$ cat config.mk
export PLATFORM = asap7
export DESIGN_NAME = ghost_mode_ctrl
export DESIGN_NICKNAME = d
export VERILOG_FILES = /design/src/rtl/ghost_mode_ctrl.sv
export SDC_FILE = /design/constraint.sdc
export NUM_CORES = 1
export LEC_CHECK = 0
export BUFFER_PORTS_ARGS = -buffer_cell BUFx2_ASAP7_75t_R
export CORE_MARGIN = 2
export CORE_UTILIZATION = 25
export CORNER = TC
export DETAILED_ROUTE_END_ITERATION = 10
export HOLD_SLACK_MARGIN = 3.0
export PLACE_DENSITY = 0.46
export SLEW_MARGIN = 20
export SYNTH_ARGS = -nofsm -noshare
export SYNTH_HDL_FRONTEND = slang
export SYNTH_SLANG_ARGS = --single-unit
$ cat constraint.sdc
# times in ps, capacitances in fF
create_clock -name clock -period 1260 [get_ports clock]
set_input_delay 189 -clock clock [delete_from_list [all_inputs] [get_ports clock]]
set_output_delay 189 -clock clock [all_outputs]
set_load 1 [all_outputs]
$ cat src/rtl/ghost_mode_ctrl.sv
// ghost_mode_ctrl: four-ghost CHASE/FRIGHTEN/DEAD controller with a shared
// frighten timer, eat-chain scoring, per-ghost dead timers and player death.
// Ports: clock, reset (sync, active high), tick (frame strobe), pellet_eaten,
//   player_x/y, packed ghost_x/y (slice i = ghost i) -> ghost_mode (2b/ghost),
//   frighten_flash, ghost_eaten (pulse), score_add (pulse cycle), game_over.
`ifndef WIDTH
`define WIDTH 320
`endif
`ifndef HEIGHT
`define HEIGHT 240
`endif

module ghost_mode_ctrl #(
  parameter int FRIGHTEN_TICKS = 360,
  parameter int FLASH_TICKS    = 120,
  parameter int DEAD_TICKS     = 180,
  parameter int HIT_RADIUS     = 8,
  localparam int XW = $clog2(`WIDTH),
  localparam int YW = $clog2(`HEIGHT)
) (
  input  logic          clock,
  input  logic          reset,
  input  logic          tick,
  input  logic          pellet_eaten,
  input  logic [XW-1:0] player_x,
  input  logic [YW-1:0] player_y,
  input  logic [4*XW-1:0] ghost_x,
  input  logic [4*YW-1:0] ghost_y,
  output logic [7:0]    ghost_mode,
  output logic          frighten_flash,
  output logic [3:0]    ghost_eaten,
  output logic [11:0]   score_add,
  output logic          game_over
);

  localparam int FW = $clog2(FRIGHTEN_TICKS + 1);
  localparam int DW = $clog2(DEAD_TICKS + 1);

  typedef enum logic [1:0] {
    CHASE  = 2'b00,
    FRIGHT = 2'b01,
    DEAD   = 2'b10
  } gmode_t;

  gmode_t        r_mode [4];
  logic [DW-1:0] r_dead [4];
  logic [FW-1:0] r_fr;
  logic [1:0]    r_chain;
  logic          r_pend;
  logic          r_go;
  logic [3:0]    r_eaten;
  logic [11:0]   r_score;

  gmode_t        w_m1     [4];
  gmode_t        w_mode_n [4];
  logic [DW-1:0] w_dead_n [4];
  logic [XW-1:0] w_dx     [4];
  logic [YW-1:0] w_dy     [4];
  logic [3:0]    w_hit;
  logic [3:0]    w_eat;
  logic          w_pel;
  logic          w_die;
  logic          w_expire;
  logic [FW-1:0] w_fr1;
  logic [FW-1:0] w_fr_n;
  logic [1:0]    w_pos;
  logic [11:0]   w_score;
  logic [DW-1:0] w_d;

  // Unsigned distance per axis, computed by larger-minus-smaller.
  always_comb begin
    for (int i = 0; i < 4; i++) begin
      logic [XW-1:0] gx;
      logic [YW-1:0] gy;
      gx = ghost_x[i*XW +: XW];
      gy = ghost_y[i*YW +: YW];
      w_dx[i] = (player_x >= gx) ? player_x - gx : gx - player_x;
      w_dy[i] = (player_y >= gy) ? player_y - gy : gy - player_y;
      w_hit[i] = (w_dx[i] < XW'(HIT_RADIUS)) &&
                 (w_dy[i] < YW'(HIT_RADIUS));
    end
  end

  always_comb begin
    w_pel    = r_pend | pellet_eaten;
    w_fr1    = w_pel ? FW'(FRIGHTEN_TICKS) : r_fr;
    w_pos    = w_pel ? 2'd0 : r_chain;
    w_die    = 1'b0;
    w_eat    = '0;
    w_score  = '0;
    w_d      = '0;
    w_expire = (w_fr1 == FW'(1));
    w_fr_n   = (w_fr1 != '0) ? w_fr1 - FW'(1) : '0;
    for (int i = 0; i < 4; i++) begin
      w_m1[i]     = (w_pel && r_mode[i] != DEAD) ? FRIGHT : r_mode[i];
      w_mode_n[i] = w_m1[i];
      w_dead_n[i] = r_dead[i];
      if (w_hit[i] && w_m1[i] == CHASE) w_die = 1'b1;
    end
    // Ascending index order sets each eaten ghost's chain position.
    for (int i = 0; i < 4; i++) begin
      if (w_hit[i] && w_m1[i] == FRIGHT) begin
        w_eat[i]    = 1'b1;
        w_score     = w_score + (12'd200 << w_pos);
        w_pos       = (w_pos == 2'd3) ? 2'd3 : w_pos + 2'd1;
        w_mode_n[i] = DEAD;
        w_dead_n[i] = DW'(DEAD_TICKS);
      end
    end
    // Dead timers send ghosts to CHASE only, regardless of frighten state.
    for (int i = 0; i < 4; i++) begin
      if (w_mode_n[i] == DEAD) begin
        w_d = (w_dead_n[i] != '0) ? w_dead_n[i] - DW'(1) : '0;
        w_dead_n[i] = w_d;
        if (w_d == '0) w_mode_n[i] = CHASE;
      end else if (w_mode_n[i] == FRIGHT && w_expire) begin
        w_mode_n[i] = CHASE;
      end
    end
  end

  always_ff @(posedge clock) begin
    if (reset) begin
      r_fr    <= '0;
      r_chain <= '0;
      r_pend  <= 1'b0;
      r_go    <= 1'b0;
      r_eaten <= '0;
      r_score <= '0;
      for (int i = 0; i < 4; i++) begin
        r_mode[i] <= CHASE;
        r_dead[i] <= '0;
      end
    end else begin
      r_eaten <= '0;
      r_score <= '0;
      if (!r_go) begin
        if (tick) begin
          if (w_die) begin
            r_go <= 1'b1;
          end else begin
            r_pend  <= 1'b0;
            r_fr    <= w_fr_n;
            r_chain <= w_pos;
            r_eaten <= w_eat;
            r_score <= w_score;
            for (int i = 0; i < 4; i++) begin
              r_mode[i] <= w_mode_n[i];
              r_dead[i] <= w_dead_n[i];
            end
          end
        end else if (pellet_eaten) begin
          r_pend <= 1'b1;
        end
      end
    end
  end

  for (genvar g = 0; g < 4; g++) begin : g_pack
    assign ghost_mode[2*g +: 2] = r_mode[g];
  end

  assign frighten_flash = (r_fr != '0) && (r_fr <= FW'(FLASH_TICKS));
  assign ghost_eaten    = r_eaten;
  assign score_add      = r_score;
  assign game_over      = r_go;

endmodule

==> results of run 1 <==
-- registers in the layout, indices dropped and copies added (netlist names) --
signal       count
r_pend           1
game_over        1
r_chain          2
r_dead          32
score_add        9
r_mode           8
ghost_eaten      4
r_fr             9
-- worst max-delay path, delay by kind of cell --
family	cells	cell delay [ps]
buffers and inverters	2	72
adder cells (fa/ha/maj)	4	158
AND/OR/NAND/NOR	6	225
AO/OA/AOI/OAI	8	267
-- worst paths after layout --
path / end / start / depth (start not counted) / slack [ps]
worst max register to register: score_add[7] / r_pend / 13 / 617
worst max-delay path: score_add[7] / player_x[2] / 20 / 381
worst min-delay path: game_over / game_over / 1 / 61
worst min register to register: game_over / game_over / 1 / 61
-- kinds of logic after synthesis --
| group | after synthesis |
|---|---|
| flip-flops | 66 |
| XOR/XNOR | 98 |
| buffers and inverters | 225 |
| AO/OA/AOI/OAI | 456 |
| AND/OR/NAND/NOR | 415 |
| adder cells (fa/ha/maj) | 65 |
| other | 1 |
-- cells in the mapped netlist, drive strengths merged, types with 3 or more instances --
cell type  instances  area share (%)
AOI21             21             1.6
AOI211             9             1.0
OR4               10            0.69
AOI221            11             1.5
AO222              4            0.46
OR3               35             2.0
OR5                7            0.54
AO221             27             2.6
BUF               58             3.3
XOR2              23             2.4
AO22              19             1.7
OR2               23             1.4
AO31              17             2.6
AO21             131             7.6
DFFHQN            66              13
OA31              11             1.6
XNOR2             75             8.0
OA21              75             5.1
OA22               6            0.58
MAJ               63             5.5
AND4              24             1.6
OAI22              4            0.39
AND3              60             3.5
OAI21             25             1.9
OA211             40             3.1
INV              167             4.9
NAND2            115             6.7
AOI22             12             1.2
NOR2              23             1.3
AND2              92             5.4
NOR3               3            0.32
AO32              34             2.6
AND5              15             1.4
NAND3              8            0.85
AO211              7             1.1
-- area by class of cell --
type                    instances  share of cell area, %
flip-flops and latches         66                  11.86
multi-input cells            1034                  73.32
clock buffers                  13                  1.761
repair buffers                112                  5.040
well taps                     180                  3.234
tie cells                       3                0.08085
inverters                     167                  4.554
clock inverters                 3                 0.1527
-- layer usage --
metal  global-route usage (%)  up-vias  wire length (um)
M3                      11.96      547              2016
M5                     0.8990        2                73
M2                      14.12     7006              1801
M6                          0        0                 0
M4                      1.765       65               313
M1                          -     4924                 -
M7                          0        -                 0
-- power by group --
group | internal (uW) | total, uW | leakage, uW | switching [uW]
Combinational | 61.3 | 127 | 0.118 | 65.8
Clock | 47.8 | 73.7 | 0.00448 | 25.9
Sequential | 63.9 | 65.4 | 0.0145 | 1.58
-- stage by stage --
step	hold WS, ps	instances	instance area, um2
after detailed placement	61.77	1562	159.2
after floorplan	58.44	1328	150.7
after global routing	63.80	1578	162.3
after global placement	61.95	1562	159.2
final	61.50	1578	162.3
after CTS	61.88	1578	162.3
==> impl_results.md, run 1 <==
* Status: completed
* Clock root cell: BUFx8
* DR WL/cell at 2.665 um
* Post-route antenna net violation count at 0
* DRT Pass-1 Iters at 4
* Worst hold-check path type: reg2reg
* Adder and majority gate portion of the synthesized area at 5.761%
* Routed vias/inst at 7.949
* Global-route usage over all layers at 5.952%
* Least-Margin Pin Slew at 149.4 ps
* Largest net degree at the start of global routing at 43
* Multi-input logic area at 119.0 um2
* Yosys warns at 1
* Overflow after GRT at 0
* Average cell area after synthesis at 0.1136 um2
* Max-cap violation count at 0
* I/O pin count at 115
* Fmax achieved at 1137 MHz
* Launching element type of the critical path: input pin
* Post-Route Skew at 4.417 ps
* WS Path Type: in2reg
* Syn-to-layout area delta at 7.785%
* Pwr Density at 1641 nW/um2
* Final setup violation count at 0
* Row count at 90
* Initial Util at 25.33%
* Die Area at 814.6 um2
* WP data arrival at 920 ps
* Setup TNS at 0 ps
* Core area at 594.4 um2
* Wire length of the first global-routing pass at 6329 um
* Lkg Pwr at 0.1371 uW
* Data required, critical path at 1300 ps
* Largest stage delay on the critical path at 77 ps
* Detailed placement HPWL at 3475 um
* Final max-slew violation count at 0
* Nets at 1484
* Period Utilization, post-route at 69.80%
* Most used DFF post-synth: DFFHQNx1
* XOR/XNOR Fraction of Synth Area at 10.48%
* RSZ-0062 raised after global routing: false
* Yosys cell types at 54
* Leading cell type in the layout, fill and taps excluded: INVx1
* Synthesized cell area at 150.6 um2
* Synthesized instance count at 1326
* Post-synthesis async set-or-reset flop share at 0%
* Initial drt markers at 352
* Buffer count from post-CTS setup fixing at 0
* H-tree Lvls at 3
* Final WL at 4206 um
* CP max-delay cell: OR5x1
* CTS buffer count at 9
* Simple-gate share of the synthesized area at 25.76%
* TritonCTS clock tree: built
* Most frequent cells in the layout: INVx1, AO21x1, NAND2x1
* Worst-path clk slew at 17 ps
* Clock latency at the later pin of the worst-skew pair at 55 ps
* CP cell instances: BUFx2, INVx2, AND2x2, AO221x1, OAI21x1, MAJx2, MAJx2, FAx1, OAI21x1, OA21x2, OR5x1, OR5x1, AO33x2, AOI22x1, OA211x2, NOR2x1, NOR2x1, FAx1, NAND2x1, OA211x2
* Number of remaining DRC errors at 0
* Post-synthesis sequential area ratio at 12.78%
* Seq cells post-synth at 66
* Endpoint class of the critical path: flip-flop
* Diodes inserted at 0
* Rel. slew slack at 53.31%
* Post-layout total power at 266.3 uW
* CTS Buffer Depth at 2
* Reg area at 19.25 um2
* Num Clock Sinks at 66
* Fin util at 27.30%
* Port bufs at 111
* Vias at 12544
* Min Tclk post-route at 879.5 ps
* Dpl ws at 324.1 ps
* Post-synthesis compound-gate area fraction at 37.03%
* Post-cts resize count at 0
* CP max FO at 16
* Share of layout cells above drive strength 1 at 41.13%
* Die Span Y at 28.54 um
* Final Hold Fails at 0
* Largest family of logic cells by synthesized area: compound AO/OA/AOI/OAI gates
* Hold-fix buffers at CTS at 0
* Final setup margin at 380.5 ps
* Overall die width at 28.54 um
* Final GP Congestion at 0.5705
* Vias in the first global route at 11180
* Max VDD drop at 0.0006196 V
* Fillcell total at 2715
Power figures use the tool's default switching activity.
==> inputs of run 2 (changes only) <==
PLACE_DENSITY = 0.48   (was 0.46)
clock period = 790 ps   (was 1260 ps; I/O delays follow)
==> run 2 against run 1 <==
First-iteration DRC count shrank 29%. Global-route usage rose by 0.22 points. Sequential cell count unchanged. Via count up 2.7%. Worst hold slack gained 0.62 ps. Total power is 61% higher. Final cell count is 2.7% higher. Final area is 2.4% higher. Combinational power grew 65%. Critical path depth is 1 higher. Utilization is 0.66 points higher. Critical path type unchanged. Largest cell class unchanged. Largest power group unchanged.
==> impl_results.md, run 2 (synthesis gave the netlist of run 1 again) <==
* Leading cell type in the layout, fill and taps excluded: INVx1
* Syn-to-layout area delta at 10.39%
* Endpoint class of the critical path: flip-flop
* Worst-path clk slew at 16 ps (about the same)
* Clk pwr share at 27.0% (-0.7 points)
* CP max FO at 7 (-9)
* Global-route usage over all layers at 6.167% (+0.22 points)
* Die Area at 814.6 um2 (unchanged)
* DRT Pass-1 Iters at 4 (unchanged)
* Critical Path End: score_add[7]
* Core area at 594.4 um2 (unchanged)
* Wire length of the first global-routing pass at 6486 um (+2.5%)
* WS Path Type: in2reg
* Reg-to-reg critical path startpoint: r_pend
* Vias in the first global route at 11469 (+2.6%)
* Pwr Density at 2580 nW/um2 (+57%)
* Setup TNS at 0 ps (unchanged)
* Final max-slew violation count at 0 (unchanged)
* Post-Route Skew at 4.669 ps (+0.2519 ps)
* Most frequent cells in the layout: INVx1, AO21x1, NAND2x1
* Largest net degree at the start of global routing at 25 (-42%)
* R2r setup slk at 217 ps (-400 ps)
* Max-cap violation count at 0 (unchanged)
* Min Tclk post-route at 709.7 ps
* Clock root cell: BUFx8
* Nets at 1527 (+2.9%)
* Data required, critical path at 831 ps (-469 ps)
* Largest Register: r_dead
* Period Utilization, post-route at 89.84%
* Final GP Congestion at 0.5726 (+0.37%)
* Placed insts at 1605 (+2.8%)
* Number of remaining DRC errors at 0 (unchanged)
* Pint at 276.8 uW (+60%)
* CTS Buffer Depth at 2 (unchanged)
* Initial drt markers at 249 (-29%)
* Worst Hold Depth at 1 (unchanged)
* Final Hold Fails at 0 (unchanged)
* Worst setup path start: player_x[2]
* Row count at 90 (unchanged)
* Least-Margin Pin Slew at 106.7 ps (-42.69 ps)
* Detailed placement HPWL at 3669 um (+5.6%)
* Final hold slack at 62.12 ps (+0.6246 ps)
* Hold-fix buffers at CTS at 0 (unchanged)
* Share of layout cells above drive strength 1 at 42.89% (+1.8 points)
* M4 Routed Length at 326 um (+4.2%)
* M3 Routed Length at 2126 um (+5.5%)
* TritonCTS clock tree: built
* Worst hold-check path type: reg2reg
* Max reg flops at 32 (unchanged)
* Fmax achieved at 1409 MHz
* WP data arrival at 751 ps (-169 ps)
* Reg area at 19.25 um2 (unchanged)
* Clock latency at the later pin of the worst-skew pair at 56 ps (about the same)
* Psw at 151.9 uW (+63%)
* Initial Util at 25.33% (unchanged)
* DR WL/cell at 2.697 um (+1.2%)
* Overflow after GRT at 0 (unchanged)
* RSZ-0062 raised after global routing: false
* Rel. slew slack at 66.65% (+13 points)
* R2R cell count at 14 (+1)
* Sequential power share at 24.3% (-0.3 points)
* Diodes inserted at 0 (unchanged)
* Port bufs at 111 (unchanged)
* Max VDD drop at 0.001163 V (+88%)
* Vias at 12878 (+2.7%)
* Buffer count from post-CTS setup fixing at 0 (unchanged)
* Launching element type of the critical path: input pin
* Post-cts resize count at 0 (unchanged)
* Lkg Pwr at 0.1427 uW (+4.1%)
* Worst R2R End: score_add[7]
* Multi-input logic area at 119.0 um2 (unchanged)
* Non-filler instance count after layout at 1621 (+2.7%)
* H-tree Lvls at 3 (unchanged)
* Final WL at 4372 um (+3.9%)
* WL M2 at 1822 um (+1.2%)
* Switching Fraction at 35.42% (+0.41 points)
* Routed vias/inst at 7.944 (about the same)
* Final setup violation count at 0 (unchanged)
* Post-route antenna net violation count at 0 (unchanged)
* CTS buffer count at 9 (unchanged)
* Gate power share at 48.7% (+0.9 points)
* Fillcell total at 2805 (+3.3%)
* Die Span Y at 28.54 um (unchanged)
* Overall die width at 28.54 um (unchanged)
* I/O pin count at 115 (unchanged)
* Status: completed
* Num Clock Sinks at 66 (unchanged)
-- run 2: stage by stage --
step | area (um2) | power [uW] | setup slack [ps] | utilization, %
floorplan | 150.7 | 279.2 | 6.283 | -
global placement | 163.2 | 316.2 | 23.60 | 27.45
detailed placement | 163.2 | 316.5 | 23.34 | 27.45
CTS | 166.2 | 431.0 | 87.48 | 27.96
global route | 166.2 | 443.1 | 61.64 | 27.96
finish | 166.2 | 428.9 | 80.25 | 27.96
-- run 2: power by group through the flow --
stage	Clock [uW]	Sequential [uW]	Combinational [uW]
floorplan	0	107	172
global placement	0	108	209
detailed placement	0	108	209
CTS	117	104	209
global route	121	104	218
finish	116	104	209
-- run 2: layout make-up --
class                   count  share of cell area [%]
inverters                 167                   4.447
multi-input cells        1034                   71.59
tie cells                   3                 0.07894
well taps                 180                   3.158
flip-flops and latches     66                   11.58
clock inverters             3                  0.1579
clock buffers              13                   1.667
repair buffers            155                   7.324
-- run 2: worst min-delay path by stage --
stage | slack (ps) | from | endpoint
final | 62 | game_over | game_over
after global routing | 67 | game_over | game_over
after CTS | 62 | game_over | game_over
after detailed placement | 62 | game_over | game_over
after global placement | 61 | game_over | game_over
after floorplan | 58 | game_over | game_over
-- run 2: worst max-delay path, cell delays in order --
cell and delay [ps]:
BUFx2 17, INVx2 14, AND2x2 29, AO221x1 37, OAI21x1 27, MAJx2 33
MAJx2 26, FAx1 52, OAI21x1 24, OA21x2 23, OR5x1 51, OR5x1 58
BUFx3 30, AND2x2 27, AOI22x1 17, OA211x2 34, NOR2x1 18, NOR2x1 18
FAx1 47, NAND2x1 19, OA211x2 28
-- run 2: per-layer routing --
metal	part of all wire [%]	GRT usage, %	vias up
M7	0	0	-
M6	0	0	0
M5	2.2	0.9807	0
M4	7.5	1.765	80
M3	49	12.68	606
M2	42	14.31	7181
M1	-	-	5011
==> inputs of run 3 (changes only) <==
==> constraint.sdc (replaced) <==
# times in ps, capacitances in fF
create_clock -name clock -period 790 [get_ports clock]
set_input_delay 158 -clock clock [delete_from_list [all_inputs] [get_ports clock]]
set_output_delay 158 -clock clock [all_outputs]
set_load 1 [all_outputs]
==> run 3 against run 2 <==
Total power down 4.0%. Final cell count up 0.99%. Sequential power is essentially flat. Clock power shrank 16%. Final area rose by 0.66%. First-iteration DRC count is 12% higher. Utilization increased by 0.18 points. Via count is 0.45% higher. Wire length down 2.3%. Sequential share of layout area down 0.076 points. Worst setup slack worse by 15 ps.
==> impl_results.md, run 3 (synthesis gave the netlist of run 1 again) <==
* Status: completed
* DR WL/cell at 2.609 um (-3.3%)
* WP data arrival at 766 ps (+15 ps)
* Initial Util at 25.33% (unchanged)
* Lkg Pwr at 0.1446 uW (+1.3%)
* Largest net degree at the start of global routing at 22 (-12%)
* Max VDD drop at 0.0008639 V (-26%)
* Largest Register: r_dead
* Diodes inserted at 0 (unchanged)
* Overall die width at 28.54 um (unchanged)
* Placed insts at 1621 (+1.0%)
* Die Span Y at 28.54 um (unchanged)
* I/O pin count at 115 (unchanged)
* Post-layout total power at 411.8 uW (-4.0%)
* Buffer count from post-CTS setup fixing at 0 (unchanged)
* Row count at 90 (unchanged)
* Num Clock Sinks at 66 (unchanged)
* Max reg flops at 32 (unchanged)
* M3 Routed Length at 2019 um (-5.0%)
* Data required, critical path at 831 ps (about the same)
* Nets at 1543 (+1.0%)
* Worst hold-check path type: reg2reg
* Share of layout cells above drive strength 1 at 43.65% (+0.76 points)
* DRT Pass-1 Iters at 4 (unchanged)
* Global-route usage over all layers at 6.057% (-0.11 points)
* CTS Buffer Depth at 2 (unchanged)
* Post-cts resize count at 0 (unchanged)
* Endpoint class of the critical path: flip-flop
* Syn-to-layout area delta at 11.12%
* Pwr Density at 2461 nW/um2 (-4.6%)
* Most frequent cells in the layout: INVx1, AO21x1, NAND2x1
* Hold-fix buffers at CTS at 0 (unchanged)
* WS Path Type: in2reg
* H-tree Lvls at 3 (unchanged)
* Clock latency at the later pin of the worst-skew pair at 55 ps (about the same)
* Final GP Congestion at 0.5867 (+2.5%)
* Wire length of the first global-routing pass at 6397 um (-1.4%)
* Port bufs at 111 (unchanged)
* Max-cap violation count at 0 (unchanged)
* Final instance area at 167.3 um2 (+0.66%)
* CTS buffer count at 9 (unchanged)
* Final WL at 4271 um (-2.3%)
* Fin util at 28.15% (+0.18 points)
* Fmax achieved at 1380 MHz (-2.0%)
* M4 Routed Length at 356 um (+9.2%)
* Worst Hold Depth at 1 (unchanged)
* RSZ-0062 raised after global routing: false
* Leading cell type in the layout, fill and taps excluded: INVx1
* CP max FO at 6 (-1)
* Vias at 12936 (+0.45%)
* Routed vias/inst at 7.902 (-0.53%)
* Min Tclk post-route at 724.5 ps (+14.78 ps)
* Non-filler instance count after layout at 1637 (+0.99%)
* Die Area at 814.6 um2 (unchanged)
* Overflow after GRT at 0 (unchanged)
* Setup TNS at 0 ps (unchanged)
* Rel. slew slack at 69.22% (+2.6 points)
* TritonCTS clock tree: built
* Number of remaining DRC errors at 0 (unchanged)
* Final setup violation count at 0 (unchanged)
* Core area at 594.4 um2 (unchanged)
* Launching element type of the critical path: input pin
* Post-route antenna net violation count at 0 (unchanged)
* Initial drt markers at 280 (+12%)
* Vias in the first global route at 11406 (-0.55%)
* Clock root cell: BUFx8
* Period Utilization, post-route at 91.71% (+1.9 points)
* Detailed placement HPWL at 3576 um (-2.5%)
* Final max-slew violation count at 0 (unchanged)
* Area of placed instances at 164.8 um2 (+0.99%)
* R2R cell count at 13 (-1)
* Worst-path clk slew at 16 ps (about the same)
* Post-Route Skew at 3.234 ps (-1.435 ps)
* WL M2 at 1795 um (-1.5%)
* Final Hold Fails at 0 (unchanged)
* Least-Margin Pin Slew at 98.49 ps (-8.214 ps)
run 3: layout make-up:
| class | instances | area [um2] |
|---|---|---|
| fillers | 2783 | 427.1 |
| multi-input cells | 1034 | 119.0 |
| flip-flops and latches | 66 | 19.25 |
| repair buffers | 171 | 13.69 |
| inverters | 167 | 7.480 |
| well taps | 180 | 5.249 |
| clock buffers | 11 | 2.085 |
| clock inverters | 5 | 0.4228 |
| tie cells | 3 | 0.1312 |
run 3: metrics by stage:
stage / worst slack, ps / hold slack, ps
2_1_floorplan: 0.1515 / 58.44
3_3_place_gp: 9.293 / 61.15
3_5_place_dp: 6.159 / 62.43
4_1_cts: 69.23 / 62.69
5_1_grt: 49.69 / 63.30
6_report: 65.48 / 62.06
run 3: final timing paths:
path	start	endpoint	slack (ps)
min reg2reg	game_over	game_over	62
min	game_over	game_over	62
max reg2reg	r_pend	score_add[7]	250
max	player_x[2]	score_add[7]	65
run 3: routing by layer:
layer  GRT usage (%)  vias to the layer above  part of all wire (%)
M7                 0                        -                     0
M6                 0                        0                     0
M5             1.173                        2                   2.3
M4             1.512                       76                   8.3
M3             11.94                      672                    47
M2             14.68                     7142                    42
M1                 -                     5044                     -
run 3: worst max-delay path, stage by stage:
cell and delay [ps]:
BUFx2 20, INVx4 11, AND2x2 26, AO221x2 40, OAI21x1 19, MAJx2 32, MAJx2 29, FAx1 51
OAI21x1 23, OA21x2 23, OR5x1 41, OR5x1 50, BUFx3 27, AND2x2 25, AOI22x1 17, OA211x2 35
NOR2x1 17, NOR2x1 20, FAx1 51, NAND2x1 16, OA211x2 29
run 3: power breakdown:
group          internal (uW)  switching (uW)
Sequential               102            2.56
Clock                   55.5            42.3
Combinational            103             106
Total                    261             151
